### src/rtl/ahb_io_slave.sv
// rtl/ahb_io_slave.sv - zero-wait-state AHB-Lite board I/O slave (switches, LEDs, RGB, 8-digit hex display)
module ahb_io_slave #(
   parameter int ADDR_WIDTH  = 32,
   parameter int DATA_WIDTH  = 32,
   parameter int REFRESH_DIV = 100000
) (
   input  logic                  CLK,
   input  logic                  RST,
   input  logic                  HSEL,
   input  logic [ADDR_WIDTH-1:0] HADDR,
   input  logic [1:0]            HTRANS,
   input  logic                  HWRITE,
   input  logic [2:0]            HSIZE,
   input  logic [DATA_WIDTH-1:0] HWDATA,
   input  logic                  HREADY,
   output logic [DATA_WIDTH-1:0] HRDATA,
   output logic                  HREADYOUT,
   output logic                  HRESP,
   input  logic [15:0]           SW,
   output logic [15:0]           LED,
   output logic [5:0]            RGB,
   output logic [15:0]           D_7SEG,
   output logic [7:0]            EN_7SEG
);

   localparam int              DIV_W    = $clog2(REFRESH_DIV);
   localparam logic [DIV_W-1:0] DIV_LAST = DIV_W'(REFRESH_DIV - 1);

   // Word offsets within the 32-byte window
   localparam logic [2:0] OFF_SW       = 3'd0;
   localparam logic [2:0] OFF_LED      = 3'd1;
   localparam logic [2:0] OFF_RGB      = 3'd2;
   localparam logic [2:0] OFF_SEG_VAL  = 3'd3;
   localparam logic [2:0] OFF_SEG_CTRL = 3'd4;
   localparam logic [2:0] OFF_CYCLES   = 3'd5;

   // Data-phase context captured from the accepted address phase
   logic        dp_valid_q, dp_valid_d;
   logic        dp_write_q, dp_write_d;
   logic [2:0]  dp_off_q,   dp_off_d;
   logic [1:0]  dp_lo_q,    dp_lo_d;
   logic [2:0]  dp_size_q,  dp_size_d;

   // Architectural registers
   logic [15:0] led_q,      led_d;
   logic [5:0]  rgb_q,      rgb_d;
   logic [31:0] seg_val_q,  seg_val_d;
   logic [15:0] seg_ctrl_q, seg_ctrl_d;
   logic [31:0] cycles_q,   cycles_d;

   // Switch synchroniser
   logic [15:0] sw_meta_q,  sw_meta_d;
   logic [15:0] sw_sync_q,  sw_sync_d;

   // Display scan state and registered pin drivers
   logic [DIV_W-1:0] div_q, div_d;
   logic [2:0]       idx_q, idx_d;
   logic [7:0]       en_q,  en_d;
   logic [7:0]       seg_q, seg_d;

   // Write-path helpers
   logic        accept;
   logic        wr_en;
   logic [3:0]  lanes;
   logic [31:0] wmask;
   logic [31:0] wdata;
   logic [31:0] rdata;

   // Only HADDR[4:2]/[1:0] and HTRANS[1] carry meaning here
   logic unused_bits;
   assign unused_bits = ^{HADDR[ADDR_WIDTH-1:5], HTRANS[0]};

   // Active-low hex font for segments G..A
   function automatic logic [6:0] hexseg(input logic [3:0] v);
      case (v)
         4'h0:    hexseg = 7'h40;
         4'h1:    hexseg = 7'h79;
         4'h2:    hexseg = 7'h24;
         4'h3:    hexseg = 7'h30;
         4'h4:    hexseg = 7'h19;
         4'h5:    hexseg = 7'h12;
         4'h6:    hexseg = 7'h02;
         4'h7:    hexseg = 7'h78;
         4'h8:    hexseg = 7'h00;
         4'h9:    hexseg = 7'h10;
         4'hA:    hexseg = 7'h08;
         4'hB:    hexseg = 7'h03;
         4'hC:    hexseg = 7'h46;
         4'hD:    hexseg = 7'h21;
         4'hE:    hexseg = 7'h06;
         default: hexseg = 7'h0E;
      endcase
   endfunction

   // Slave never stalls and never errors
   assign HREADYOUT = 1'b1;
   assign HRESP     = 1'b0;

   assign LED     = led_q;
   assign RGB     = rgb_q;
   assign EN_7SEG = en_q;
   assign D_7SEG  = {seg_q, seg_q};
   assign HRDATA  = rdata;

   // Address-phase capture; a non-accepted phase drops the data-phase flag
   always_comb begin
      accept     = HSEL & HREADY & HTRANS[1];
      dp_valid_d = accept;
      dp_write_d = dp_write_q;
      dp_off_d   = dp_off_q;
      dp_lo_d    = dp_lo_q;
      dp_size_d  = dp_size_q;
      if (accept) begin
         dp_write_d = HWRITE;
         dp_off_d   = HADDR[4:2];
         dp_lo_d    = HADDR[1:0];
         dp_size_d  = HSIZE;
      end
   end

   // Byte-lane enables from the latched size/low address bits
   always_comb begin
      lanes = 4'b1111;
      case (dp_size_q)
         3'd0:    lanes = 4'b0001 << dp_lo_q;
         3'd1:    lanes = dp_lo_q[1] ? 4'b1100 : 4'b0011;
         default: lanes = 4'b1111;
      endcase
      wmask = {{8{lanes[3]}}, {8{lanes[2]}}, {8{lanes[1]}}, {8{lanes[0]}}};
      wdata = HWDATA;
      wr_en = dp_valid_q & dp_write_q;
   end

   // Register file next state: lane-merged writes, free-running cycle counter
   always_comb begin
      led_d      = led_q;
      rgb_d      = rgb_q;
      seg_val_d  = seg_val_q;
      seg_ctrl_d = seg_ctrl_q;
      cycles_d   = cycles_q + 32'd1;
      if (wr_en) begin
         case (dp_off_q)
            OFF_LED:      led_d      = (led_q & ~wmask[15:0]) | (wdata[15:0] & wmask[15:0]);
            OFF_RGB:      rgb_d      = (rgb_q & ~wmask[5:0]) | (wdata[5:0] & wmask[5:0]);
            OFF_SEG_VAL:  seg_val_d  = (seg_val_q & ~wmask) | (wdata & wmask);
            OFF_SEG_CTRL: seg_ctrl_d = (seg_ctrl_q & ~wmask[15:0]) | (wdata[15:0] & wmask[15:0]);
            default:      ;
         endcase
      end
   end

   // Read mux, driven only during a read data phase
   always_comb begin
      rdata = 32'd0;
      if (dp_valid_q && !dp_write_q) begin
         case (dp_off_q)
            OFF_SW:       rdata = {16'd0, sw_sync_q};
            OFF_LED:      rdata = {16'd0, led_q};
            OFF_RGB:      rdata = {26'd0, rgb_q};
            OFF_SEG_VAL:  rdata = seg_val_q;
            OFF_SEG_CTRL: rdata = {16'd0, seg_ctrl_q};
            OFF_CYCLES:   rdata = cycles_q;
            default:      rdata = 32'd0;
         endcase
      end
   end

   // Two-stage switch synchroniser
   always_comb begin
      sw_meta_d = SW;
      sw_sync_d = sw_meta_q;
   end

   // Display scan: digit index advances every REFRESH_DIV cycles regardless of enables
   always_comb begin
      logic [3:0] nib;
      logic [7:0] dp_en;
      div_d = div_q + 1'b1;
      idx_d = idx_q;
      if (div_q == DIV_LAST) begin
         div_d = '0;
         idx_d = idx_q + 3'd1;
      end
      nib   = seg_val_q[{idx_q, 2'b00} +: 4];
      dp_en = seg_ctrl_q[15:8];
      en_d  = ~((8'b0000_0001 << idx_q) & seg_ctrl_q[7:0]);
      seg_d = {~dp_en[idx_q], hexseg(nib)};
   end

   // State register; reset also discards any pending write data phase
   always_ff @(posedge CLK) begin
      if (RST) begin
         dp_valid_q <= 1'b0;
         dp_write_q <= 1'b0;
         dp_off_q   <= 3'd0;
         dp_lo_q    <= 2'd0;
         dp_size_q  <= 3'd0;
         led_q      <= 16'd0;
         rgb_q      <= 6'd0;
         seg_val_q  <= 32'd0;
         seg_ctrl_q <= 16'h00FF;
         cycles_q   <= 32'd0;
         sw_meta_q  <= 16'd0;
         sw_sync_q  <= 16'd0;
         div_q      <= '0;
         idx_q      <= 3'd0;
         en_q       <= 8'hFF;
         seg_q      <= 8'hFF;
      end else begin
         dp_valid_q <= dp_valid_d;
         dp_write_q <= dp_write_d;
         dp_off_q   <= dp_off_d;
         dp_lo_q    <= dp_lo_d;
         dp_size_q  <= dp_size_d;
         led_q      <= led_d;
         rgb_q      <= rgb_d;
         seg_val_q  <= seg_val_d;
         seg_ctrl_q <= seg_ctrl_d;
         cycles_q   <= cycles_d;
         sw_meta_q  <= sw_meta_d;
         sw_sync_q  <= sw_sync_d;
         div_q      <= div_d;
         idx_q      <= idx_d;
         en_q       <= en_d;
         seg_q      <= seg_d;
      end
   end

endmodule

### config.mk
export PLATFORM = asap7
export DESIGN_NAME = ahb_io_slave
export DESIGN_NICKNAME = d
export VERILOG_FILES = /design/src/rtl/ahb_io_slave.sv
export SDC_FILE = /design/constraint.sdc
export NUM_CORES = 1
export LEC_CHECK = 0
export BUFFER_PORTS_ARGS = -buffer_cell BUFx2_ASAP7_75t_R
export CAP_MARGIN = 20
export CORE_ASPECT_RATIO = 2
export CORE_MARGIN = 1.2
export CORE_UTILIZATION = 45
export CORNER = WC
export DETAILED_ROUTE_END_ITERATION = 10
export GPL_TIMING_DRIVEN = 1
export PLACE_DENSITY_LB_ADDON = 0.2
export SLEW_MARGIN = 20
export SYNTH_ARGS = -nofsm -noshare
export SYNTH_HDL_FRONTEND = slang
export SYNTH_SLANG_ARGS = --single-unit
### constraint.sdc
# times in ps, capacitances in fF
create_clock -name CLK -period 1280 [get_ports CLK]
set_clock_uncertainty 5 [all_clocks]
set_input_delay 192 -clock CLK [delete_from_list [all_inputs] [get_ports CLK]]
set_output_delay 192 -clock CLK [all_outputs]
set_load 1 [all_outputs]
After elaboration in Yosys (flattened, before gate mapping)
Memories as Yosys holds them, arrays and structs flattened. A register that Yosys moved wholly into a read port is not among the register bits. Cells that the tools add are included.

Bits in registers: 180. Bits in read-only memories: 112. Input port bits: 90. Output and inout port bits: 80. Logic and storage cells: 66. Memories kept: 1.

Memory list: (name not given) (words 16, width 7, read ports 1, clocked after memory_dff 1, wr ports 0, line 75) `case (v)`.

Add/subtract/negate cells: 3. $lt $le $gt $ge: 1. Equal/unequal tests: 7. Shifts and indexed selects: 3. Muxes and demuxes: 6. Bitwise logic cells: 20. Reduce and logical (&&, ||, !) cells: 9.

Operators by type and width (number): 32-bit one-hot mux with 6 select lines (1); 32-bit bitwise AND (2); 16-bit bitwise AND (3); 32-bit by 1-bit adder with 32-bit output (second input constant) (1); 32-bit 2-to-1 mux (1); 32-bit inverter (1); 16-bit OR (2); 32-bit OR (1); 32-bit by 6-bit indexed part select with 4-bit output (1); 17-bit by 1-bit adder with 17-bit output (second input constant) (1); 17-bit equality test (second input constant) (1); 16-bit inverter (1); 6-bit bitwise AND (2); 8-bit bitwise AND (1); 8-bit inverter (1); 4-bit one-hot mux with 2 select lines (1); 2-bit AND reduction (4); 1-bit by 3-bit << shifter with 8-bit output (first input constant) (1); 3-bit by 1-bit equality test with 1-bit output (second input constant) (2); 3-bit by 2-bit equality test with 1-bit output (second input constant) (2); 3-bit equality test (second input constant) (2); 3-bit logical NOT (2); 6-bit inverter (1); 6-bit OR (1); other kinds (11) (13).

Logic depth before layout (Yosys ltp)
Gate-level depths: netlist of the first run.

Depth in word-level cells: 5. Gate-level depth with buffers: 10. Mapped depth without buffers: 7.

Least setup slack after synthesis of the first run
Ideal clock, no wire load.

Kind: register -> register. From: register div_q[0]. To: register div_q[16]. Library setup time: 27.7 ps. Arrival time: 570.7 ps. Data required time: 1247.3 ps. Setup slack: 676.7 ps. Cell stages (with the launch flop): 9. Buffers on the path: 1. Clock period less this slack: 603.3 ps. Cell sequence: DFFHQNx1 > OR5x1 > OR5x1 > BUFx2 > OR5x1 > OR2x2 > OR3x1 > XOR2x2 > AND2x4.

Longest elaborated chain between the ends: 2. Elaborated cells between the ends (all ways): 3. Classes of those cells: 1 x add/sub; 1 x eq/ne; 1 x reduce/logical.

Ends and longest elaborated chain: start, declared (line 56) `logic [DIV_W-1:0] div_q, div_d;`; start signal, assigned (line 222) `div_q <= div_d;`; branches (longest 2 deep; another with 17-bit by 1-bit adder with 17-bit output).

Several ways; the timed one is not identified. A chain may end at the register's enable or synchronous reset.

Final worst setup path of the first run
From: register dp_off_q[1]. To: output HRDATA[3].

Longest elaborated chain between the ends: 3. Elaborated cells between the ends (all ways): 8. Classes of those cells: 5 x eq/ne; 2 x mux; 1 x reduce/logical.

Ends and longest elaborated chain: start, declared (line 40) `logic [2:0] dp_off_q, dp_off_d;`; start signal, assigned (line 212) `dp_off_q <= dp_off_d;`; 3-bit equality test (tied with other cells) (line 156) `case (dp_off_q)`; 32-bit one-hot mux with 6 select lines (*) (line 156); 32-bit 2-to-1 mux (*) (line 155) `if (dp_valid_q && !dp_write_q) begin`; end, declared (line 16) `output logic [DATA_WIDTH-1:0] HRDATA,`.

Mark *: on every way between the ends. The rest lies on a longest branch, timed or not.

==> results of run 1 <==
-- critical path: cells and delay by family, from the launching register on --
| family | cells | cell delay [ps] |
|---|---|---|
| AOI/OAI and AO/OA | 1 | 71 |
| DFF | 1 | 136 |
| buffers and inverters | 3 | 251 |
| and+or+nand+nor | 3 | 116 |
-- final cells by class --
| class | instances | share of cell area (%) |
|---|---|---|
| timing repair buffer | 148 | 7.67 |
| clock buffer | 20 | 4.45 |
| sequential | 180 | 37.1 |
| inverter | 64 | 2.01 |
| multi-input combinational | 594 | 42.9 |
| tap | 174 | 3.58 |
| tie | 2 | 0.0618 |
| clock inverter | 12 | 2.19 |
-- metrics by stage --
step                hold slack, ps  instances  util (%)  total power [mW]  instance area, µm²
global route                  62.0       1194      51.2             0.313                 142
global placement              67.2       1160      47.7             0.157                 132
finish                        59.9       1194      51.2             0.307                 142
CTS                           59.7       1192      51.1             0.308                 141
floorplan                     66.7        982         -             0.152                 127
detailed placement            67.1       1160      47.7             0.157                 132
-- path summary, 6_finish.rpt --
check	cells past startpoint	end	slack (ps)	from
setup / recovery	7	HRDATA[3]	387	dp_off_q[1]$_SDFFE_PP0P_
hold / removal	1	sw_sync_q[8]$_SDFF_PP0_	60	sw_meta_q[8]$_SDFF_PP0_
setup reg to reg	7	seg_val_q[26]$_SDFFE_PP0P_	613	dp_off_q[2]$_SDFFE_PP0P_
hold reg to reg	1	sw_sync_q[8]$_SDFF_PP0_	60	sw_meta_q[8]$_SDFF_PP0_
-- registers in the layout (all words and copies together) (netlist names) --
register,cells
seg_q,8
seg_ctrl_q,16
dp_lo_q,2
sw_sync_q,16
dp_write_q,1
seg_val_q,32
idx_q,3
div_q,17
LED,16
EN_7SEG,8
cycles_q,32
RGB,6
sw_meta_q,16
dp_size_q,3
dp_off_q,3
dp_valid_q,1
-- synth_stat cells, types with 6 or more instances --
| library cell | number |
|---|---|
| AND2x2 | 65 |
| AND3x1 | 40 |
| AND4x1 | 8 |
| AO21x1 | 67 |
| AOI21x1 | 10 |
| BUFx2 | 141 |
| DFFHQNx1 | 180 |
| INVx1 | 64 |
| NAND2x1 | 97 |
| NOR2x1 | 50 |
| OA211x2 | 81 |
| OA21x2 | 6 |
| OA222x2 | 6 |
| OA22x2 | 38 |
| OAI21x1 | 16 |
| OAI22x1 | 6 |
| OR2x2 | 21 |
| OR3x1 | 34 |
| OR4x1 | 11 |
| OR5x1 | 8 |
| XOR2x2 | 10 |
-- routing by layer --
layer | share of wire [%] | GRT usage (%) | vias to the layer above
M5 | 2.6 | 2.79 | 0
M4 | 6.5 | 2.64 | 67
M7 | 0 | 0 | -
M2 | 35 | 18.1 | 4678
M1 | - | - | 3341
M6 | 0 | 0 | 0
M3 | 56 | 21.9 | 392
-- report_power, final --
group / switching (mW) / internal [mW] / total (mW)
logic: 0.00803 / 0.00767 / 0.0169
registers: 0.00183 / 0.133 / 0.136
clock network: 0.0636 / 0.0903 / 0.154
total: 0.0734 / 0.231 / 0.307
-- cell families (layout without fill, tap and decap cells) --
group | Yosys count | after routing | share of synthesized area [%]
AOI/OAI and AO/OA | 242 | 242 | 22.3
xor gates and xnor gates | 14 | 14 | 1.77
adders and majority gates | 1 | 1 | 0.104
buffers and inverters | 206 | 244 | 10.4
DFF | 180 | 180 | 41.5
other | 2 | 2 | 0.0691
and+or+nand+nor | 337 | 337 | 23.9
==> key figures, run 1 <==
STA
  • Final Slew Violations: 0
  • Worst slew pin tran: approximately 240 ps
  • Rel. slew slack: around a quarter
  • F_max: 1120 MHz
  • Setup ws final: roughly 390 ps
  • Hold Fails Final Rpt: 0
  • Post-route minimum period: approximately 900 ps
  • Setup Viol. Count Final: 0
  • Final worst-path cycle share: a little over two thirds
  • RSZ-0062 raised after global routing: no
  • Total negative slack: 0 ps

Floorplan
  • Starting Density: between 40% and 50%
  • I/O Pins: 170
  • DIE AREA: 372 µm²
  • Die W: between 10 and 15 µm
  • Die height: approximately 26 µm
  • Core ar.: roughly 280 µm²
  • Cell Rows: just under 90

Synth
  • Post-synthesis async set-or-reset flop share: 0%
  • Synthesized Nets: roughly 1,100
  • Synth Register Bits: 180
  • Synth warn: 2
  • Syn Area/Cell: between 0.1 and 0.15 µm²
  • Top cells by area, synth: DFFHQNx1, BUFx2, OA211x2
  • Post-synth top flop: DFFHQNx1
  • Sequential fraction of the synthesis area: 41.5%
  • Syn Inst Count: ~980
  • Yosys cell types: 34
  • Leading area contributor after synthesis: DFFHQNx1
  • Cell Area, Synth: approximately 130 µm²
  • Synth top area share: 41.5%

Run status
  • Status: finished, final reports clean

Finish
  • Nets: approximately 1,100
  • Layout area overhead: 11.9%
  • FF+latch area: between 50 and 60 µm²
  • Most common cell after layout, fill and taps aside: DFFHQNx1
  • Most frequent cells in the layout: DFFHQNx1, BUFx2, NAND2x1, OA211x2, AO21x1
  • Inserted Diodes: 0
  • Fillers: ~1,400
  • Layout cell share with drive strength beyond 1: between 40% and 50%
  • Multi-input logic area: between 60 and 70 µm²

Critical path
  • Slowest-stage cell, CP: DFFHQNx1
  • Crit-path cells: INVx1 > OR3x1 > BUFx2 > OA22x2 > AND3x1 > NOR2x1 > BUFx2
  • Worst Path Arrival: 696 ps
  • Slowest Stage Delay on Critical Path: 136 ps
  • CP Capture Type: output pin
  • Critical Path Start Type: flop
  • Critical Path RT: 1083 ps
  • CP most frequent cell: BUFx2
  • Kind of critical path: reg -> out
  • Crit-path max FO: 32

Clock network
  • Sink Count: 180
  • Clock latency on the worst-skew pair: approximately 120 ps
  • H-tree Lvls: 4
  • Clock Tree Buf Depth: 2
  • Setup repair bufs after CTS: 0
  • Post-CTS sizing: 0
  • CTS tree: done
  • Clock-pin slew on the worst setup and hold paths: 23 ps
  • CTS hold repair buffers: 0
  • Inserted Clock Buffers: 17
  • Root Buffer: BUFx8

Run
  • Max cap viols: 0

Place
  • Pre-CTS worst setup slack: around 520 ps
  • Port Buffer Count: between 100 and 150
  • GP Congestion: roughly 0.59
  • DP HPWL: roughly 2200 µm

Power and ir drop
  • PwrDens: around 2200 nW/µm²
  • Lkg Pwr: approximately 1900 nW
  • VDD IR max: ~1.2 mV

Detailed routing
  • Wire length on M2: ~1000 µm
  • M3 wire len: roughly 1600 µm
  • WL/cell: roughly 2.4 µm
  • DR WL M4: 188 µm
  • Total number of vias: ~8,500
  • Post-route ant nets: 0
  • Routed wire length: around 2900 µm
  • Post-DR vias/cell: 7.10
  • DR pass1 iterations: 4
  • Drt drc: 0
  • Initial DRC count: around 170

Worst hold path
  • Hold Crit Class: reg -> reg

Global route
  • Overflow after GRT: 0
  • Vias in the first global route: approximately 8,000
  • All-Layer GR Usage: under 10%
  • Largest net degree at the start of global routing: just over 80
  • Global-route wire length before repair: 4380 µm
Note: power is estimated with default switching activity, not from simulation.
==> run 2: changes to the inputs <==
==> constraint.sdc (replaced) <==
# times in ps, capacitances in fF
create_clock -name CLK -period 725 [get_ports CLK]
set_clock_uncertainty 5 [all_clocks]
set_input_delay 108.75 -clock CLK [delete_from_list [all_inputs] [get_ports CLK]]
set_output_delay 108.75 -clock CLK [all_outputs]
set_load 1 [all_outputs]
==> key figures, run 2 (synthesis results as in run 1) <==
Power and ir drop
  • Pint: 0.408 mW (+76%)
  • Net Sw Power: 0.131 mW (+78%)
  • Switching Share: 24.2% (+0.24 points)
  • Logic pwr share: 5.7% (+0.2 points)
  • Lkg Pwr: 1930 nW (+1.8%)
  • VDD IR max: 1.65 mV (+38%)
  • Reg power frac: 44.2% (about the same)
  • PwrDens: 3760 nW/µm² (+74%)
  • Clk pwr share: 50.1% (-0.2 points)

STA
  • Post-route minimum period: a little under 700 ps
  • Rel. slew slack: 26.2% (+1.8 points)
  • Final worst-path cycle share: 94.9%
  • Setup ws final: 36.7 ps (-350 ps)
  • Total negative slack: 0 ps (unchanged)
  • Worst slew pin tran: 236 ps (-5.86 ps)
  • Hold Fails Final Rpt: 0 (unchanged)
  • F_max: 1450 MHz
  • Setup Viol. Count Final: 0 (unchanged)
  • RSZ-0062 raised after global routing: no
  • Final Slew Violations: 0 (unchanged)

Floorplan
  • Core ar.: 277 µm² (unchanged)
  • Cell Rows: 87 (unchanged)
  • Starting Density: 45.8% (unchanged)
  • Die W: 14.3 µm (unchanged)
  • I/O Pins: 170 (unchanged)
  • Die height: 26.1 µm (unchanged)
  • DIE AREA: 372 µm² (unchanged)

Clock network
  • H-tree Lvls: 4 (unchanged)
  • Clock latency on the worst-skew pair: 116 ps (-3 ps)
  • Root Buffer: BUFx8
  • Clock-pin slew on the worst setup and hold paths: 22 ps (about the same)
  • CTS hold repair buffers: 0 (unchanged)
  • Post-CTS sizing: 0 (unchanged)
  • Clock Tree Buf Depth: 2 (unchanged)
  • CTS tree: done
  • Setup repair bufs after CTS: 0 (unchanged)
  • Sink Count: 180 (unchanged)
  • Inserted Clock Buffers: 17 (unchanged)

Finish
  • Layout cell share with drive strength beyond 1: 41.6% (+0.88 points)
  • Most frequent cells in the layout: DFFHQNx1, BUFx2, NAND2x1, OA211x2, AO21x1
  • Regs by FF count: cycles_q x32, seg_val_q x32, div_q x17
  • Inserted Diodes: 0 (unchanged)
  • FF+latch area: 52.5 µm² (about the same)
  • Layout area overhead: 13.7%
  • Fillers: 1,456 (+3.4%)
  • Multi-input logic area: 60.8 µm² (about the same)
  • Most common cell after layout, fill and taps aside: DFFHQNx1
  • Nets: 1,109 (+1.1%)

Detailed routing
  • DR WL M4: 211 µm (+12%)
  • WL/cell: 2.40 µm (-1.2%)
  • M3 wire len: 1620 µm (about the same)
  • Post-route ant nets: 0 (unchanged)
  • Initial DRC count: 189 (+11%)
  • Total number of vias: 8,518 (+0.47%)
  • Routed wire length: 2890 µm (-0.21%)
  • Post-DR vias/cell: 7.06 (-0.53%)
  • DR pass1 iterations: 4 (unchanged)
  • Wire length on M2: 996 µm (-2.4%)
  • Drt drc: 0 (unchanged)

Global route
  • Vias in the first global route: 7,785 (-2.3%)
  • All-Layer GR Usage: 9.39% (-0.041 points)
  • Largest net degree at the start of global routing: 88 (+6.0%)
  • Overflow after GRT: 0 (unchanged)
  • Global-route wire length before repair: 4320 µm (-1.5%)

Place
  • Pre-CTS worst setup slack: 99.8 ps (-417 ps)
  • GP Congestion: 0.577 (-2.2%)
  • Port Buffer Count: 139 (unchanged)
  • DP HPWL: 2230 µm (+1.1%)

Critical path
  • Critical Path RT: 611 ps (-472 ps)
  • Critical Path Start Type: flop
  • Reg2reg path depth: 7 (unchanged)
  • FF-to-FF Start: idx_q[1]$_SDFFE_PP0P_
  • Kind of critical path: reg -> out
  • CP Capture Point: HRDATA[18]
  • Crit-path max FO: 16 (-50%)
  • Worst setup path start: dp_off_q[2]$_SDFFE_PP0P_
  • CP Capture Type: output pin
  • Worst Path Arrival: 575 ps (-121 ps)
  • R2R Setup Slk: 92 ps (-522 ps)
  • RR Endpoint: seg_q[0]$_SDFF_PP1_

Run status
  • Status: finished, final reports clean

Run
  • Max cap viols: 0 (unchanged)

Worst hold path
  • Hold Crit Class: in -> reg
  • Hold_sp: SW[1]
==> run 2: power groups by stage <==
stage | Clock, mW | Combinational [mW] | Sequential (mW)
3_3_place_gp | 0 | 0.0297 | 0.246
2_1_floorplan | 0 | 0.0225 | 0.245
4_1_cts | 0.274 | 0.0299 | 0.239
6_report | 0.271 | 0.0309 | 0.239
3_5_place_dp | 0 | 0.0298 | 0.246
5_1_grt | 0.281 | 0.0323 | 0.239
==> run 2: per-stage QoR <==
| stage | power, mW | util (%) | hold slack (ps) | cell area [µm²] | cells |
|---|---|---|---|---|---|
| 6_report | 0.541 | 52.0 | 16.1 | 144 | 1206 |
| 5_1_grt | 0.552 | 52.0 | 9.30 | 144 | 1206 |
| 4_1_cts | 0.542 | 51.7 | 11.2 | 143 | 1202 |
| 3_5_place_dp | 0.276 | 48.0 | 67.1 | 133 | 1170 |
| 3_3_place_gp | 0.276 | 47.9 | 67.3 | 133 | 1168 |
| 2_1_floorplan | 0.268 | - | 66.7 | 127 | 982 |
==> run 2: worst min-delay path by stage <==
| stage | endpoint | slack, ps | depth (start not counted) |
|---|---|---|---|
| floorplan | sw_sync_q[0]$_SDFF_PP0_ | 67 | 1 |
| global placement | sw_sync_q[3]$_SDFF_PP0_ | 67 | 1 |
| detailed placement | sw_sync_q[5]$_SDFF_PP0_ | 67 | 1 |
| CTS | sw_meta_q[9]$_SDFF_PP0_ | 11 | 2 |
| global route | sw_meta_q[10]$_SDFF_PP0_ | 9 | 2 |
| finish | sw_meta_q[1]$_SDFF_PP0_ | 16 | 2 |
==> run 2: cell type report <==
class | count | area share, %
multi-input cells | 594 | 42.3
flip-flops and latches | 180 | 36.5
repair buffers | 160 | 8.67
clock buffers | 19 | 4.30
well taps | 174 | 3.53
clock inverters | 13 | 2.70
inverters | 64 | 1.98
tie cells | 2 | 0.0608
==> run 2: routing by layer <==
metal  GRT usage, %  part of all wire [%]  vias to the layer above
M1                -                     -                     3365
M7                0                     0                        -
M5             2.65                   2.3                        2
M2             17.8                    34                     4663
M6                0                 0.069                        0
M3             21.8                    56                      426
M4             2.90                   7.3                       62
==> run 2: critical path, stage by stage, from the launching register on <==
cell and delay (ps):
DFFHQNx2 128, INVx1 32, OR3x1 86, BUFx2 93, OA22x2 57, NOR2x1 16
BUFx2 42
==> run 3: changes to the inputs <==
--- a/config.mk
+++ b/config.mk
@@ -5,7 +5,7 @@
 export SDC_FILE = /design/constraint.sdc
 export NUM_CORES = 1
 export LEC_CHECK = 0
-export BUFFER_PORTS_ARGS = -buffer_cell BUFx2_ASAP7_75t_R
+export BUFFER_PORTS_ARGS = -buffer_cell BUFx3_ASAP7_75t_R
 export CAP_MARGIN = 20
 export CORE_ASPECT_RATIO = 2
 export CORE_MARGIN = 1.2
==> key figures, run 3 (synthesis results as in run 1) <==
Run status
  • Status: finished, final reports clean

Power and ir drop
  • PwrDens: 3630 nW/µm² (-3.4%)
  • Reg power frac: 45.4% (+1.2 points)
  • Switching Share: 25.5% (+1.3 points)
  • Pint: 0.389 mW (-4.5%)
  • Lkg Pwr: 2000 nW (+3.6%)
  • Logic pwr share: 6.1% (+0.4 points)
  • Clk pwr share: 48.5% (-1.6 points)
  • VDD IR max: 1.39 mV (-16%)
  • Net Sw Power: 0.134 mW (+2.2%)

Finish
  • Layout cell share with drive strength beyond 1: 41.3% (-0.27 points)
  • Layout area overhead: 14.4%
  • Post-Layout Inst Area: 145 µm² (+0.60%)
  • Regs by FF count: cycles_q x32, seg_val_q x32, div_q x17
  • Finished Layout Cells: 1,203 (-0.25%)
  • Fillers: 1,464 (+0.55%)
  • Most frequent cells in the layout: DFFHQNx1, BUFx3, NAND2x1, OA211x2, AO21x1
  • FF+latch area: 52.5 µm² (about the same)
  • Multi-input logic area: 60.8 µm² (unchanged)
  • Most common cell after layout, fill and taps aside: DFFHQNx1
  • Inserted Diodes: 0 (unchanged)
  • Nets: 1,106 (-0.27%)

Detailed routing
  • Post-route ant nets: 0 (unchanged)
  • DR pass1 iterations: 4 (unchanged)
  • Initial DRC count: 173 (-8.5%)
  • Routed wire length: 2930 µm (+1.1%)
  • Drt drc: 0 (unchanged)
  • Total number of vias: 8,506 (-0.14%)
  • WL/cell: 2.43 µm (+1.4%)
  • Post-DR vias/cell: 7.07 (+0.11%)

Global route
  • Global-route wire length before repair: 4380 µm (+1.4%)
  • Vias in the first global route: 7,938 (+2.0%)
  • Largest net degree at the start of global routing: 106 (+20%)
  • All-Layer GR Usage: 9.49% (+0.10 points)
  • Overflow after GRT: 0 (unchanged)

Place
  • Cells after DPL: 1,169 (-0.085%)
  • Port Buffer Count: 139 (unchanged)
  • Placed cell area: 135 µm² (+1.4%)
  • DP HPWL: 2230 µm (about the same)
  • GP Congestion: 0.607 (+5.3%)
  • Pre-CTS worst setup slack: 99.0 ps (-0.885 ps)

Critical path
  • Worst Path Arrival: 574 ps (about the same)
  • Critical Path RT: 611 ps (about the same)
  • CP Capture Type: output pin
  • Reg2reg path depth: 7 (unchanged)
  • Crit-path max FO: 18 (+2)
  • Critical Path Start Type: flop
  • R2R Setup Slk: 89 ps (-3 ps)
  • FF-to-FF Start: idx_q[1]$_SDFFE_PP0P_
  • RR Endpoint: seg_q[0]$_SDFF_PP1_
  • Kind of critical path: reg -> out

STA
  • Setup ws final: 37.0 ps (+0.245 ps)
  • Hold Fails Final Rpt: 0 (unchanged)
  • F_max: 1450 MHz (about the same)
  • Setup Viol. Count Final: 0 (unchanged)
  • Post-route minimum period: 688 ps (-0.245 ps)
  • Rel. slew slack: 26.5% (+0.30 points)
  • Total negative slack: 0 ps (unchanged)
  • Final worst-path cycle share: 94.9% (about the same)
  • RSZ-0062 raised after global routing: no
  • Worst slew pin tran: 235 ps (-0.964 ps)
  • Final Slew Violations: 0 (unchanged)

Clock network
  • Setup repair bufs after CTS: 0 (unchanged)
  • Clock latency on the worst-skew pair: 118 ps (about the same)
  • Root Buffer: BUFx8
  • CTS hold repair buffers: 0 (unchanged)
  • Inserted Clock Buffers: 17 (unchanged)
  • Clock-pin slew on the worst setup and hold paths: 23 ps (+2 ps)
  • Sink Count: 180 (unchanged)
  • Clock Tree Buf Depth: 2 (unchanged)
  • CTS tree: done
  • H-tree Lvls: 4 (unchanged)

Worst hold path
  • Hold depth: 2 (unchanged)
  • Worst Hold End: sw_meta_q[13]$_SDFF_PP0_
  • Hold Crit Class: in -> reg
  • Hold_sp: SW[13]

Floorplan
  • Die height: 26.1 µm (unchanged)
  • Die W: 14.3 µm (unchanged)
  • I/O Pins: 170 (unchanged)
  • Starting Density: 45.8% (unchanged)
  • Core ar.: 277 µm² (unchanged)
  • DIE AREA: 372 µm² (unchanged)
  • Cell Rows: 87 (unchanged)

Run
  • Max cap viols: 0 (unchanged)
==> run 3: changes by cell type in the layout (fill, tap and decap cells not counted), sizes merged <==
cell     delta
BUF         -5
CKINVDC     +2
==> run 3: power by group through the flow <==
stage                     clock network [mW]  registers (mW)  logic, mW
final                                  0.255           0.239     0.0319
after global routing                   0.264           0.239     0.0333
after CTS                              0.257           0.239     0.0319
after detailed placement                   0           0.246     0.0318
after global placement                     0           0.246     0.0317
after floorplan                            0           0.245     0.0225
==> run 3: critical path, stage by stage, from the launching register on <==
cell and delay [ps]:
DFFHQNx1 132, INVx1 37, OR3x1 81, BUFx3 79, OA222x2 68, NOR2x1 19, BUFx3 41
==> run 3: stage by stage <==
stage                     hold slack [ps]  total power [mW]  util (%)
after floorplan                      66.7             0.268         -
after global placement               67.2             0.278      48.7
after detailed placement             67.6             0.278      48.7
after CTS                            9.16             0.527      52.2
after global routing                 5.74             0.536      52.3
final                                12.3             0.525      52.3
==> run 3: metal layers <==
metal  vias to the layer above  wire length [µm]  global-route usage [%]
M7                           -                 0                       0
M5                           2                64                    2.69
M2                        4671               998                    17.6
M3                         408              1660                    22.5
M4                          66               202                    2.78
M1                        3359                 -                       -
M6                           0                 0                       0
==> run 3: layout make-up <==
type                       instances  area share [%]
tie                                2          0.0605
inverter                          64            1.95
sequential                       180            36.3
multi-input combinational        594            42.0
clock inverter                    15            3.09
clock buffer                      17            3.67
tap                              174            3.51
timing repair buffer             157            9.42
==> run 3: worst max-delay path by stage <==
stage / start / endpoint / slack, ps / depth (start not counted)
finish: dp_off_q[2]$_SDFFE_PP0P_ / HRDATA[8] / 37 / 6
detailed placement: idx_q[1]$_SDFFE_PP0P_ / seg_q[0]$_SDFF_PP1_ / 99 / 7
CTS: dp_off_q[0]$_SDFFE_PP0P_ / HRDATA[6] / 5 / 5
floorplan: div_q[0]$_SDFF_PP0_ / div_q[16]$_SDFF_PP0_ / 122 / 8
global route: dp_off_q[2]$_SDFFE_PP0P_ / HRDATA[14] / 13 / 6
global placement: idx_q[1]$_SDFFE_PP0P_ / seg_q[0]$_SDFF_PP1_ / 95 / 7
==> run 3: timing repair <==
| action | CTS | global route |
|---|---|---|
| setup endpoints to repair | 0 | 10 |
| hold endpoints to repair | 0 | 0 |
| gates resized for setup | 0 | 2 |
